===== src/rtl/exu_lsu_ctrl.sv =====
// Load/store controller: forwards AGU commands to the DTCM, tracks outstanding requests
// in order, and aligns/extends load responses for write-back.
module exu_lsu_ctrl #(
  parameter int unsigned XLEN       = 32,
  parameter int unsigned DTCM_AW    = 16,
  parameter int unsigned ITAG_W     = 2,
  parameter int unsigned OUTS_DEPTH = 2,
  localparam int unsigned CW        = $clog2(OUTS_DEPTH + 1),
  localparam int unsigned PW        = $clog2(OUTS_DEPTH)
) (
  input  logic                clk,
  input  logic                rst,
  input  logic                agu_cmd_valid,
  output logic                agu_cmd_ready,
  input  logic [DTCM_AW-1:0]  agu_cmd_addr,
  input  logic                agu_cmd_read,
  input  logic [XLEN-1:0]     agu_cmd_wdata,
  input  logic [XLEN/8-1:0]   agu_cmd_wmask,
  input  logic [ITAG_W-1:0]   agu_cmd_itag,
  input  logic [1:0]          agu_cmd_size,
  input  logic                agu_cmd_usign,
  output logic                dtcm_cmd_valid,
  input  logic                dtcm_cmd_ready,
  output logic [DTCM_AW-1:0]  dtcm_cmd_addr,
  output logic                dtcm_cmd_read,
  output logic [XLEN-1:0]     dtcm_cmd_wdata,
  output logic [XLEN/8-1:0]   dtcm_cmd_wmask,
  input  logic                dtcm_rsp_valid,
  output logic                dtcm_rsp_ready,
  input  logic [XLEN-1:0]     dtcm_rsp_rdata,
  input  logic                dtcm_rsp_err,
  output logic                lsu_o_valid,
  input  logic                lsu_o_ready,
  output logic [XLEN-1:0]     lsu_o_wbck_wdat,
  output logic [ITAG_W-1:0]   lsu_o_itag,
  output logic                lsu_o_read,
  output logic                lsu_o_err,
  output logic [CW-1:0]       lsu_outs_cnt,
  output logic                lsu_idle,
  output logic                lsu_proto_err
);

  typedef struct packed {
    logic [ITAG_W-1:0] itag;
    logic [1:0]        size;
    logic              usign;
    logic              read;
    logic [1:0]        off;
  } ent_t;

  ent_t          q_mem [OUTS_DEPTH];
  logic [PW-1:0] wr_ptr_q, wr_ptr_d, rd_ptr_q, rd_ptr_d;
  logic [CW-1:0] cnt_q, cnt_d;
  logic          perr_q, perr_d;
  logic          full, empty, push, pop;
  ent_t          head;
  logic [XLEN-1:0] sh_b, sh_h;

  assign full  = (cnt_q == CW'(OUTS_DEPTH));
  assign empty = (cnt_q == '0);

  assign dtcm_cmd_valid = agu_cmd_valid & ~full;
  assign agu_cmd_ready  = dtcm_cmd_ready & ~full;
  assign dtcm_cmd_addr  = agu_cmd_addr;
  assign dtcm_cmd_read  = agu_cmd_read;
  assign dtcm_cmd_wdata = agu_cmd_wdata;
  assign dtcm_cmd_wmask = agu_cmd_wmask;
  assign push           = agu_cmd_valid & agu_cmd_ready;

  // With nothing outstanding, responses are swallowed and flagged as protocol errors.
  assign lsu_o_valid    = ~empty & dtcm_rsp_valid;
  assign dtcm_rsp_ready = empty | lsu_o_ready;
  assign pop            = ~empty & dtcm_rsp_valid & lsu_o_ready;

  assign head       = q_mem[rd_ptr_q];
  assign lsu_o_itag = head.itag;
  assign lsu_o_read = head.read;
  assign lsu_o_err  = dtcm_rsp_err;

  assign sh_b = dtcm_rsp_rdata >> {head.off, 3'b000};
  assign sh_h = dtcm_rsp_rdata >> {head.off[1], 4'b0000};

  always_comb begin
    lsu_o_wbck_wdat = '0;
    if (head.read) begin
      unique case (head.size)
        2'b00:   lsu_o_wbck_wdat = {{(XLEN-8){sh_b[7] & ~head.usign}}, sh_b[7:0]};
        2'b01:   lsu_o_wbck_wdat = {{(XLEN-16){sh_h[15] & ~head.usign}}, sh_h[15:0]};
        default: lsu_o_wbck_wdat = dtcm_rsp_rdata;
      endcase
    end
  end

  always_comb begin
    wr_ptr_d = push ? wr_ptr_q + PW'(1) : wr_ptr_q;
    rd_ptr_d = pop  ? rd_ptr_q + PW'(1) : rd_ptr_q;
    cnt_d    = cnt_q + CW'(push) - CW'(pop);
    perr_d   = perr_q | (empty & dtcm_rsp_valid);
  end

  always_ff @(posedge clk or posedge rst) begin
    if (rst) begin
      wr_ptr_q <= '0;
      rd_ptr_q <= '0;
      cnt_q    <= '0;
      perr_q   <= 1'b0;
    end else begin
      wr_ptr_q <= wr_ptr_d;
      rd_ptr_q <= rd_ptr_d;
      cnt_q    <= cnt_d;
      perr_q   <= perr_d;
    end
  end

  // Entry payload needs no reset: it is only observed once the count covers it.
  always_ff @(posedge clk) begin
    if (push) begin
      q_mem[wr_ptr_q] <= '{itag:  agu_cmd_itag,
                           size:  agu_cmd_size,
                           usign: agu_cmd_usign,
                           read:  agu_cmd_read,
                           off:   agu_cmd_addr[1:0]};
    end
  end

  assign lsu_outs_cnt  = cnt_q;
  assign lsu_idle      = empty;
  assign lsu_proto_err = perr_q;

endmodule


===== config.mk =====
export PLATFORM = ihp-sg13g2
export DESIGN_NAME = exu_lsu_ctrl
export DESIGN_NICKNAME = d
export VERILOG_FILES = /design/src/rtl/exu_lsu_ctrl.sv
export SDC_FILE = /design/constraint.sdc
export NUM_CORES = 1
export LEC_CHECK = 0
export BUFFER_PORTS_ARGS = -buffer_cell sg13g2_buf_2
export CAP_MARGIN = 20
export CORE_UTILIZATION = 43
export DETAILED_ROUTE_END_ITERATION = 16
export GPL_TIMING_DRIVEN = 0
export HOLD_SLACK_MARGIN = 0.02
export PLACE_DENSITY = 0.95
export SLEW_MARGIN = 5
export SYNTH_ARGS = -nofsm -noshare
export SYNTH_HDL_FRONTEND = slang
export SYNTH_SLANG_ARGS = --single-unit

===== constraint.sdc =====
create_clock -name clk -period 2.1 [get_ports clk]
set_input_delay 0.21 -clock clk [delete_from_list [all_inputs] [get_ports clk]]
set_output_delay 0.21 -clock clk [all_outputs]
set_load 0.05 [all_outputs]

# --- Word level (Yosys, flattened, before mapping) ---
# Memories as Yosys holds them, arrays and structs flattened.
# Index checks and enable logic that the tools add are counted.
# Widths: inputs -> output; s select.
totals:
  ff_bits: 5
  ram_bits: 16
  input_bits: 97
  memories: 1
mem_list:
  columns: ["name", "depth", "width", "read_ports", "rd_clocked_by_memory_dff", "write_ports", "line_no", "rtl"]
  rows:
  - ["q_mem", 2, 8, 1, 0, 1, "51", "ent_t q_mem [OUTS_DEPTH];"]
op_classes:
  add_sub_neg: 4
  n_eq_ne: 2
  shifts: 2
  n_mux: 4
  n_bitwise: 13
  reduce_logical: 2
op_table:
  columns: ["cell", "count"]
  rows:
  - ["$pmux 32 s2", 1]
  - ["$mux 32", 1]
  - ["$shr 32x5->16", 1]
  - ["$shr 32x5->8", 1]
  - ["$and 1x1->1", 8]
  - ["$logic_not 2->1", 2]
  - ["$not 1->1", 3]
  - ["$add 1x1->1 const B", 2]
  - ["$add 2x1->2", 1]
  - ["$eq 2x1->1 const B", 1]
  - ["$eq 2x2->1 const B", 1]
  - ["$mux 1", 2]
  - ["$or 1x1->1", 2]
  - ["$sub 2x1->2", 1]

# --- Longest topological paths before layout ---
# Gate-level depths: netlist (run 1).
depth:
  ltp_word: 6
  ltp_mapped: 8
  depth_no_buf: 5

# --- Worst setup path before layout (run 1) ---
# OpenSTA, ideal clock, no wires.
synth_path:
  path_type: "flip-flop to output port"
  start: "register rd_ptr_q"
  end: "output lsu_o_wbck_wdat[0]"
  arrival_ps: 1240
  t_required_ps: 1890
  setup_slack_ps: 650
  path_stages_with_launch: 8
  path_cell_list: "dfrbpq_1 buf_8 buf_8 nor2b_1 a22oi_1 nor2b_1 a221oi_1 nor3_1"
synth_via:
  elab_chain_len: 4
synth_rtl:
  columns: ["item", "line_no", "rtl"]
  rows:
  - ["start: declaration", "52", "logic [PW-1:0] wr_ptr_q, wr_ptr_d, rd_ptr_q, rd_ptr_d;"]
  - ["start signal: assignment", "109", "rd_ptr_q <= rd_ptr_d;"]
  - ["$mem_v2 2x8 *", null, null]
  - ["$shr 32x5->16 (tied with other cells)", "81", "assign sh_h = dtcm_rsp_rdata >> {head.off[1], 4'b0000};"]
  - ["$pmux 32 s2", "86", "unique case (head.size)"]
  - ["$mux 32 *", "85", "if (head.read) begin"]
  - ["end: declaration", "34", "output logic [XLEN-1:0] lsu_o_wbck_wdat,"]
# Mark *: on every way between the ends. The rest lies on a longest branch, timed or not.

# --- Worst setup path in the final report (run 1) ---
layout_path:
  start: "register rd_ptr_q"
  end: "output lsu_o_wbck_wdat[25]"
layout_via:
  elab_chain_len: 5
layout_rtl:
  columns: ["item", "line_no"]
  rows:
  - ["$mem_v2 2x8 *", null]
  - ["$shr 32x5->16 (tied with other cells)", "81"]
  - ["$and 1x1->1 (on tied branches)", "88, 87"]
  - ["$pmux 32 s2", "86"]
  - ["$mux 32 *", "85"]
# Marked as above.

==> results.json, run 1 <==
{
  "hold_slack_ns": 0.216,
  "floorplan.die.width_microns": 123,
  "cp_slowest_cell": "dfrbpq_1",
  "avgRoutedWirePerCell_microns": 27.5,
  "route.metal3.wl_microns": 5210,
  "first_pass_iters": 6,
  "min_period_over_period": 0.937,
  "die_h_microns": 123,
  "synth_top_cell_by_area": "dfrbpq_1",
  "finalHoldViolations": 0,
  "cp.depth": 10,
  "grt_pass1_vias": 2117,
  "fin_nets": 502,
  "slew_violations": 0,
  "fin_skew_ns": 0.00334,
  "setup_tns_ns": 0,
  "vias_per_cell": 5.12,
  "slew_headroom": 0.908,
  "drive_above_1_share": 0.421,
  "synthDistinctLibCells": 31,
  "crit_chain": "buf_8, buf_2, mux2_1, buf_8, buf_1, nor2b_2, buf_1, buf_1, a21o_1, buf_2",
  "worst-path-buf-inv": 7,
  "dr.first_iter.drc_count": 124,
  "period_minus_slack_ns": 1.97,
  "slowest_delay_ns": 0.20,
  "ys_seq_area_frac": 0.310,
  "p_leak_uw": 0.188,
  "synth_area_per_cell_sq_um": 14.4,
  "dieArea_sq_mm": 0.0151,
  "clk_latency_ns": 0.19,
  "synth_area_leaders": "dfrbpq_1 31%, mux2_1 15%, buf_1 12%",
  "cts_tree": "built",
  "grt_util_all_layers": 0.0953,
  "synth_cells": 231,
  "clkTransAtPathRegs_ns": 0.04,
  "cts_max_level": 2,
  "clockBufferDepth": 2,
  "status": "complete, no violations",
  "reg2reg_from": "lsu_outs_cnt[0]",
  "setup_viol": 0,
  "drc": 0,
  "syn2layout_area_growth_pct": 47.6,
  "synth_ff_type": "dfrbpq_1",
  "max_freq_mhz": 508,
  "critical_path_class": "reg2out",
  "via_count": 2077,
  "cp-endpoint": "lsu_o_wbck_wdat[25]",
  "powerDensity_mw_per_mm2": 774,
  "io_pins": 194,
  "taps": 0,
  "r2r_setup_slack_ns": 0.90,
  "dp_hpwl_microns": 9950,
  "r2r-end": "q_mem[0][5]",
  "wirelength_microns": 11200,
  "power_uw": 3790,
  "crit_fanout": 8,
  "metal4RoutedLength_microns": 240,
  "yosysWarnings": 1,
  "grt_max_degree": 9,
  "fp-row-count": 22,
  "grt_pass1_wl_microns": 16000,
  "synth_common_cells": "56 x buf_1, 28 x mux2_1, 21 x dfrbpq_1",
  "rsz0062_at_grt": "no",
  "start_util": 0.457,
  "drv_fanout": 0,
  "reg2regPathDepth": 5,
  "arrival_ns": 1.76,
  "endpoint_kind": "output port",
  "grt_overflow": 0,
  "start_kind": "flip-flop",
  "diodes": 0,
  "ys_seq_elements": 21,
  "antenna_left": 0,
  "peakVddDrop_mv": 15.0,
  "metal2_length_microns": 5730,
  "fillers": 360,
  "coreArea_sq_mm": 0.00726,
  "cts_hold_repair.buffers": 0,
  "crit_path_start": "rd_ptr_q",
  "hp-class": "in2reg",
  "cpMostUsedCell": "buf_1",
  "cpLargestDelayFamily": "buffers and inverters",
  "cts_root_buf": "buf_4",
  "cp.required_ns": 1.89,
  "antenna_found_initial": 0,
  "clkSinkCount": 21,
  "fin_util": 0.674,
  "tightest_slew_ns": 0.230,
  "synth_most_common_cell": "buf_1",
  "netlist.area_leader.share": 0.310,
  "syn_area_sq_mm": 0.00332,
  "io_buffers": 142,
  "cts_buffers": 5,
  "place.gp.congestion": 0.645,
  "cap_violations": 0
}
through the flow:
step,instances,cell area [sq um],worst slack (ns)
after global routing,406,4900,0.0149
after global placement,388,4720,0.593
after CTS,406,4890,0.0169
after detailed placement,396,4770,0.110
after floorplan,246,3430,0.650
final,406,4900,0.133
cell families after synthesis:
group	synth area share
mux	0.165
flops	0.310
other cells	0.00219
buf+inv	0.175
compound gates	0.206
simple gates	0.124
xor+xnor	0.0175
where the power goes:
group          total [uW]  internal (uW)  switching, uW
logic                2710            990           1720
registers             904            798            106
clock network         176           91.8           84.0
per-layer routing:
layer / GRT usage / part of all wire / vias to the layer above
Metal3: 0.156 / 0.47 / 43
Metal2: 0.234 / 0.51 / 933
Metal5: 0 / 0 / -
Metal1: - / - / 1101
Metal4: 0 / 0.021 / 0
area by class of cell:
type | instances | area (sq um) | share of cell area
multi-input cells | 141 | 1710 | 0.349
clock inverters | 3 | 16.3 | 0.00333
repair buffers | 152 | 1370 | 0.280
plain buffers | 64 | 557 | 0.114
clock buffers | 5 | 72.6 | 0.0148
flip-flops and latches | 21 | 1030 | 0.210
tie cells | 16 | 116 | 0.0237
inverters | 4 | 23.6 | 0.00482
worst reg2reg max path, stage by stage (launching register included):
cell and delay, ns:
dfrbpq_1 0.25, nand2b_1 0.14, and3_1 0.21, nor2b_1 0.14, buf_2 0.17, mux2_1 0.19
placed cells by master (no fill, tap or decap), types with 2 or more instances in the layout:
master / count
mux2_1: 28
xnor2_1: 2
buf_4: 6
mux2_2: 2
nor2_1: 7
nand2b_1: 4
nand2_1: 9
buf_2: 150
inv_1: 6
xor2_1: 2
buf_8: 5
and2_1: 3
tiehi: 16
a221oi_1: 3
a22oi_1: 17
a21o_1: 20
nor3_1: 2
nand3_1: 3
a21oi_1: 18
a21oi_2: 3
nor2b_1: 8
or2_1: 2
buf_1: 60
dfrbpq_1: 21
and3_1: 2
what timing repair did:
item	CTS	global route
pin swaps	1	0
resized for setup	2	5
endpoints found under the setup margin	14	17
setup buffers	2	0
how the worst min path moves through the flow:
stage                       start             to  slack [ns]  cells after the start
finish              agu_cmd_usign    q_mem[0][3]        0.22                      2
global route        agu_cmd_usign    q_mem[0][3]        0.21                      2
CTS                 agu_cmd_usign    q_mem[0][3]        0.21                      2
detailed placement  lsu_proto_err  lsu_proto_err        0.27                      1
global placement    lsu_proto_err  lsu_proto_err        0.28                      1
floorplan                wr_ptr_q       wr_ptr_q        0.28                      1
sequential cells by signal (all words and copies together) (netlist names):
register / cells
wr_ptr_q: 1
q_mem: 16
lsu_proto_err: 1
rd_ptr_q: 1
lsu_outs_cnt: 2
No activity file was read; power rests on OpenSTA's default activity.
==> inputs of run 2 (changes only) <==
Settings changed: CORE_UTILIZATION 43 to 36, PLACE_DENSITY 0.95 to 0.86.
Clock period 2.1 ns to 1.8 ns, I/O delays scaled along.
==> results.json, run 2 (synthesis results as in run 1) <==
{
  "grt_pass1_wl_microns": 16300,
  "cp_slowest_cell": "dfrbpq_2",
  "hold_depth": 2,
  "powerDensity_mw_per_mm2": 951,
  "clkTransAtPathRegs_ns": 0.04,
  "taps": 0,
  "worst-path-buf-inv": 5,
  "postLayoutCellArea_sq_mm": 0.00540,
  "metal2_length_microns": 6170,
  "final_common_cell": "buf_2",
  "cts_hold_repair.buffers": 0,
  "final_cell_mix": "121 x buf_2, 65 x buf_1, 28 x mux2_1, 24 x buf_8, 20 x a21o_1",
  "fp-row-count": 25,
  "dr.first_iter.drc_count": 172,
  "clockBufferDepth": 2,
  "max_freq_mhz": 575,
  "vias_per_cell": 5.14,
  "slowest_delay_ns": 0.20,
  "first_pass_iters": 4,
  "slew_headroom": 0.907,
  "regMostFlops": "q_mem",
  "start_util": 0.368,
  "cts_tree": "built",
  "arrival_ns": 1.56,
  "clkSinkCount": 21,
  "cts_buffers": 5,
  "wirelength_microns": 11700,
  "status": "complete, no violations",
  "cp.required_ns": 1.62,
  "grt_overflow": 0,
  "endpoint_kind": "output port",
  "via_count": 2130,
  "floorplan.die.width_microns": 131,
  "r2r_setup_slack_ns": 0.63,
  "period_minus_slack_ns": 1.74,
  "drive_above_1_share": 0.459,
  "coreArea_sq_mm": 0.00903,
  "drv_fanout": 0,
  "grt_max_degree": 9,
  "rsz0062_at_grt": "yes",
  "dieArea_sq_mm": 0.0172,
  "setup_viol": 0,
  "fin_skew_ns": 0.00417,
  "finalHoldViolations": 0,
  "start_kind": "flip-flop",
  "largest_register_ffs": 16,
  "syn2layout_area_growth_pct": 62.8,
  "grt_pass1_vias": 2232,
  "dp_hpwl_microns": 9540,
  "stdcell_count": 414,
  "place_inst": 396,
  "cap_violations": 0,
  "hold_slack_ns": 0.185,
  "fin_nets": 510,
  "hold_path_startpoint": "agu_cmd_usign",
  "clk_latency_ns": 0.19,
  "p_leak_uw": 0.275,
  "drc": 0,
  "die_h_microns": 131,
  "io_buffers": 142,
  "metal4RoutedLength_microns": 364,
  "io_pins": 194,
  "min_period_over_period": 0.965,
  "r2r-end": "q_mem[0][1]",
  "reg2reg_from": "lsu_outs_cnt[0]",
  "crit_fanout": 8,
  "critical_path_class": "reg2out",
  "route.metal3.wl_microns": 5200,
  "hp-class": "in2reg",
  "seq_area_sq_mm": 0.00103,
  "crit_chain": "mux2_2, buf_8, buf_16, mux2_2, buf_1, nand2b_1, nand3_1, buf_2, a21oi_1, buf_8",
  "cpLargestDelayFamily": "buffers and inverters",
  "diodes": 0,
  "avgRoutedWirePerCell_microns": 28.3,
  "multiInputGateArea_sq_mm": 0.00177,
  "cts_root_buf": "buf_4",
  "fillers": 492,
  "place.gp.congestion": 0.639,
  "tightest_slew_ns": 0.233,
  "hold_end": "q_mem[0][3]",
  "antenna_found_initial": 0,
  "peakVddDrop_mv": 16.2,
  "slew_violations": 0,
  "cts_max_level": 2,
  "antenna_left": 0,
  "reg2regPathDepth": 5,
  "post_dp_cell_area_sq_mm": 0.00477,
  "grt_util_all_layers": 0.0861
}
-- run 2: changes by cell type in the layout (fill, tap and decap cells not counted), moves of 3 or more --
cell      previous run  this run
nand2_2              1         5
buf_1               60        65
nand2_1              9         5
a21oi_2              3        10
dfrbpq_1            21        18
a21oi_1             18        11
dfrbpq_2             0         3
buf_4                6        18
buf_8                5        24
buf_2              150       121
-- run 2: final cells by class --
cell class	instances	area share
Tie cell	16	0.0215
Sequential cell	21	0.191
Timing Repair Buffer	160	0.335
Clock buffer	5	0.0134
Buffer	64	0.103
Inverter	4	0.00437
Multi-Input combinational cell	141	0.328
Clock inverter	3	0.00302
-- run 2: power by group --
part / switching [uW] / internal (uW)
clock network: 106 / 107
registers: 125 / 937
logic: 2160 / 1700
total: 2390 / 2750
-- run 2: through the flow --
step	setup slack (ns)	TNS, ns	total power (uW)	utilization
after floorplan	0.380	0	3300	-
after global placement	0.315	0	4050	0.522
after detailed placement	-0.130	-1.65	4150	0.529
after CTS	0.00110	0	4690	0.563
after global routing	-0.0455	-0.127	5400	0.599
final	0.0623	0	5140	0.599
-- run 2: metal layers --
| layer | GRT usage | part of all wire | up-vias |
|---|---|---|---|
| Metal1 | - | - | 1123 |
| Metal2 | 0.217 | 0.53 | 960 |
| Metal3 | 0.137 | 0.44 | 47 |
| Metal4 | 0 | 0.031 | 0 |
| Metal5 | 0 | 0 | - |
-- run 2: how the worst max path moves through the flow --
stage | start | to | depth (start not counted)
after floorplan | rd_ptr_q | lsu_o_wbck_wdat[0] | 7
after global routing | rd_ptr_q | lsu_o_wbck_wdat[10] | 10
final | rd_ptr_q | lsu_o_wbck_wdat[8] | 10
after global placement | rd_ptr_q | lsu_o_wbck_wdat[1] | 8
after detailed placement | rd_ptr_q | lsu_o_wbck_wdat[22] | 12
after CTS | rd_ptr_q | lsu_o_wbck_wdat[22] | 11
-- run 2: repair_timing --
item                       4_1_cts  5_1_grt
pin swaps                        2        2
setup buffers                    4        6
setup endpoints to repair       31       30
resized for setup               34       45
==> inputs of run 3 (changes only) <==
Settings changed: PLACE_DENSITY 0.86 to unset, PLACE_DENSITY_LB_ADDON set to 0.12.
==> results.json, run 3 (synthesis results as in run 1) <==
{
  "status": "complete, no violations",
  "crit_fanout": 8,
  "cts_hold_repair.buffers": 0,
  "cts_tree": "built",
  "slew_violations": 0,
  "io_buffers": 142,
  "fp-row-count": 25,
  "slowest_delay_ns": 0.22,
  "hp-class": "in2reg",
  "start_kind": "flip-flop",
  "p_leak_uw": 0.277,
  "antenna_found_initial": 0,
  "clkTransAtPathRegs_ns": 0.04,
  "setup_viol": 0,
  "slew_headroom": 0.912,
  "start_util": 0.368,
  "cts_max_level": 2,
  "dp_hpwl_microns": 9470,
  "finalHoldViolations": 0,
  "cp_slowest_cell": "mux2_2",
  "drv_fanout": 0,
  "cp.required_ns": 1.62,
  "taps": 0,
  "stdcell_count": 410,
  "io_pins": 194,
  "vias_per_cell": 5.12,
  "crit_chain": "mux2_2, buf_8, mux2_2, inv_2, a221oi_1, buf_4, buf_8, buf_8, a21o_1, buf_8",
  "place.gp.congestion": 0.589,
  "grt_overflow": 0,
  "grt_pass1_wl_microns": 16100,
  "crit_path_start": "rd_ptr_q",
  "tightest_slew_ns": 0.222,
  "clk_latency_ns": 0.19,
  "coreArea_sq_mm": 0.00903,
  "endpoint_kind": "output port",
  "diodes": 0,
  "dr.first_iter.drc_count": 159,
  "drc": 0,
  "cpMostUsedCell": "buf_8",
  "grt_util_all_layers": 0.0842,
  "via_count": 2101,
  "place_inst": 396,
  "reg2reg_from": "lsu_outs_cnt[0]",
  "fin_skew_ns": 0.00306,
  "avgRoutedWirePerCell_microns": 27.5,
  "cts_buffers": 5,
  "peakVddDrop_mv": 7.82,
  "drive_above_1_share": 0.449,
  "final_cell_mix": "126 x buf_2, 62 x buf_1, 28 x mux2_1, 22 x buf_8, 20 x a21o_1",
  "grt_pass1_vias": 2189,
  "min_period_over_period": 0.950,
  "r2r_setup_slack_ns": 0.66,
  "arrival_ns": 1.53,
  "cap_violations": 0,
  "largest_register_ffs": 16,
  "grt_max_degree": 9,
  "r2r-end": "q_mem[0][3]",
  "regMostFlops": "q_mem",
  "fin_ws_ns": 0.0901,
  "die_h_microns": 131,
  "period_minus_slack_ns": 1.71,
  "fin_nets": 506,
  "wirelength_microns": 11300,
  "syn2layout_area_growth_pct": 58.8,
  "floorplan.die.width_microns": 131,
  "antenna_left": 0,
  "max_freq_mhz": 585,
  "cts_root_buf": "buf_4",
  "place_ws_ns": -0.203,
  "clockBufferDepth": 2,
  "final_common_cell": "buf_2",
  "hold_end": "q_mem[1][3]",
  "powerDensity_mw_per_mm2": 939,
  "critical_path_class": "reg2out",
  "clkSinkCount": 21,
  "hold_depth": 2,
  "hold_path_startpoint": "agu_cmd_usign",
  "first_pass_iters": 4,
  "dieArea_sq_mm": 0.0172,
  "reg2regPathDepth": 5
}
## run 3: cell types whose count changed in the layout (fill, tap and decap cells not counted), sizes merged
cell / previous run / this run
buf: 229 / 225
## run 3: routing by layer
metal	wire, microns	GRT usage
Metal5	0	0
Metal4	224	0
Metal3	5040	0.133
Metal2	6000	0.215
## run 3: repair_timing
| item | 4_1_cts | 5_1_grt |
|---|---|---|
| endpoints found under the setup margin | 31 | 28 |
| pin swaps | 2 | 3 |
| cloned | 0 | 0 |
| setup buffers | 4 | 3 |
| resized for setup | 31 | 35 |
## run 3: power by group
part | switching [uW] | internal (uW)
Clock | 103 | 107
Sequential | 112 | 937
Combinational | 2120 | 1570
Total | 2340 | 2610
## run 3: cell type report
type                    instances  area [sq um]
inverters                       4          23.6
flip-flops and latches         21          1030
clock buffers                   5          72.6
clock inverters                 3          16.3
plain buffers                  63           533
fillers                       514          3760
tie cells                      16           116
repair buffers                157          1720
multi-input cells             141          1750
## run 3: through the flow
| stage | instance area (sq um) | hold WS [ns] | total power (uW) | TNS [ns] | utilization |
|---|---|---|---|---|---|
| after floorplan | 3430 | 0.275 | 3300 | 0 | - |
| after global placement | 4720 | 0.272 | 4100 | 0 | 0.522 |
| after detailed placement | 4770 | 0.275 | 4160 | -2.71 | 0.529 |
| after CTS | 5070 | 0.180 | 4690 | 0 | 0.562 |
| after global routing | 5270 | 0.174 | 5200 | -0.0451 | 0.584 |
| final | 5270 | 0.188 | 4950 | 0 | 0.584 |
## run 3: worst max-delay path: cells and delay by family (launching register included)
family / cells / cell delay (ns)
muxes: 2 / 0.37
DFF: 1 / 0.20
AOI/OAI and AO/OA: 2 / 0.24
buffers and inverters: 6 / 0.53
## run 3: worst max-delay path by stage
stage,end,slack (ns),depth (start not counted)
final,lsu_o_wbck_wdat[24],0.09,10
after detailed placement,lsu_o_wbck_wdat[6],-0.20,10
after global placement,lsu_o_wbck_wdat[5],0.27,8
after floorplan,lsu_o_wbck_wdat[0],0.38,7
after global routing,lsu_o_wbck_wdat[10],-0.03,9
after CTS,lsu_o_wbck_wdat[5],0.01,10
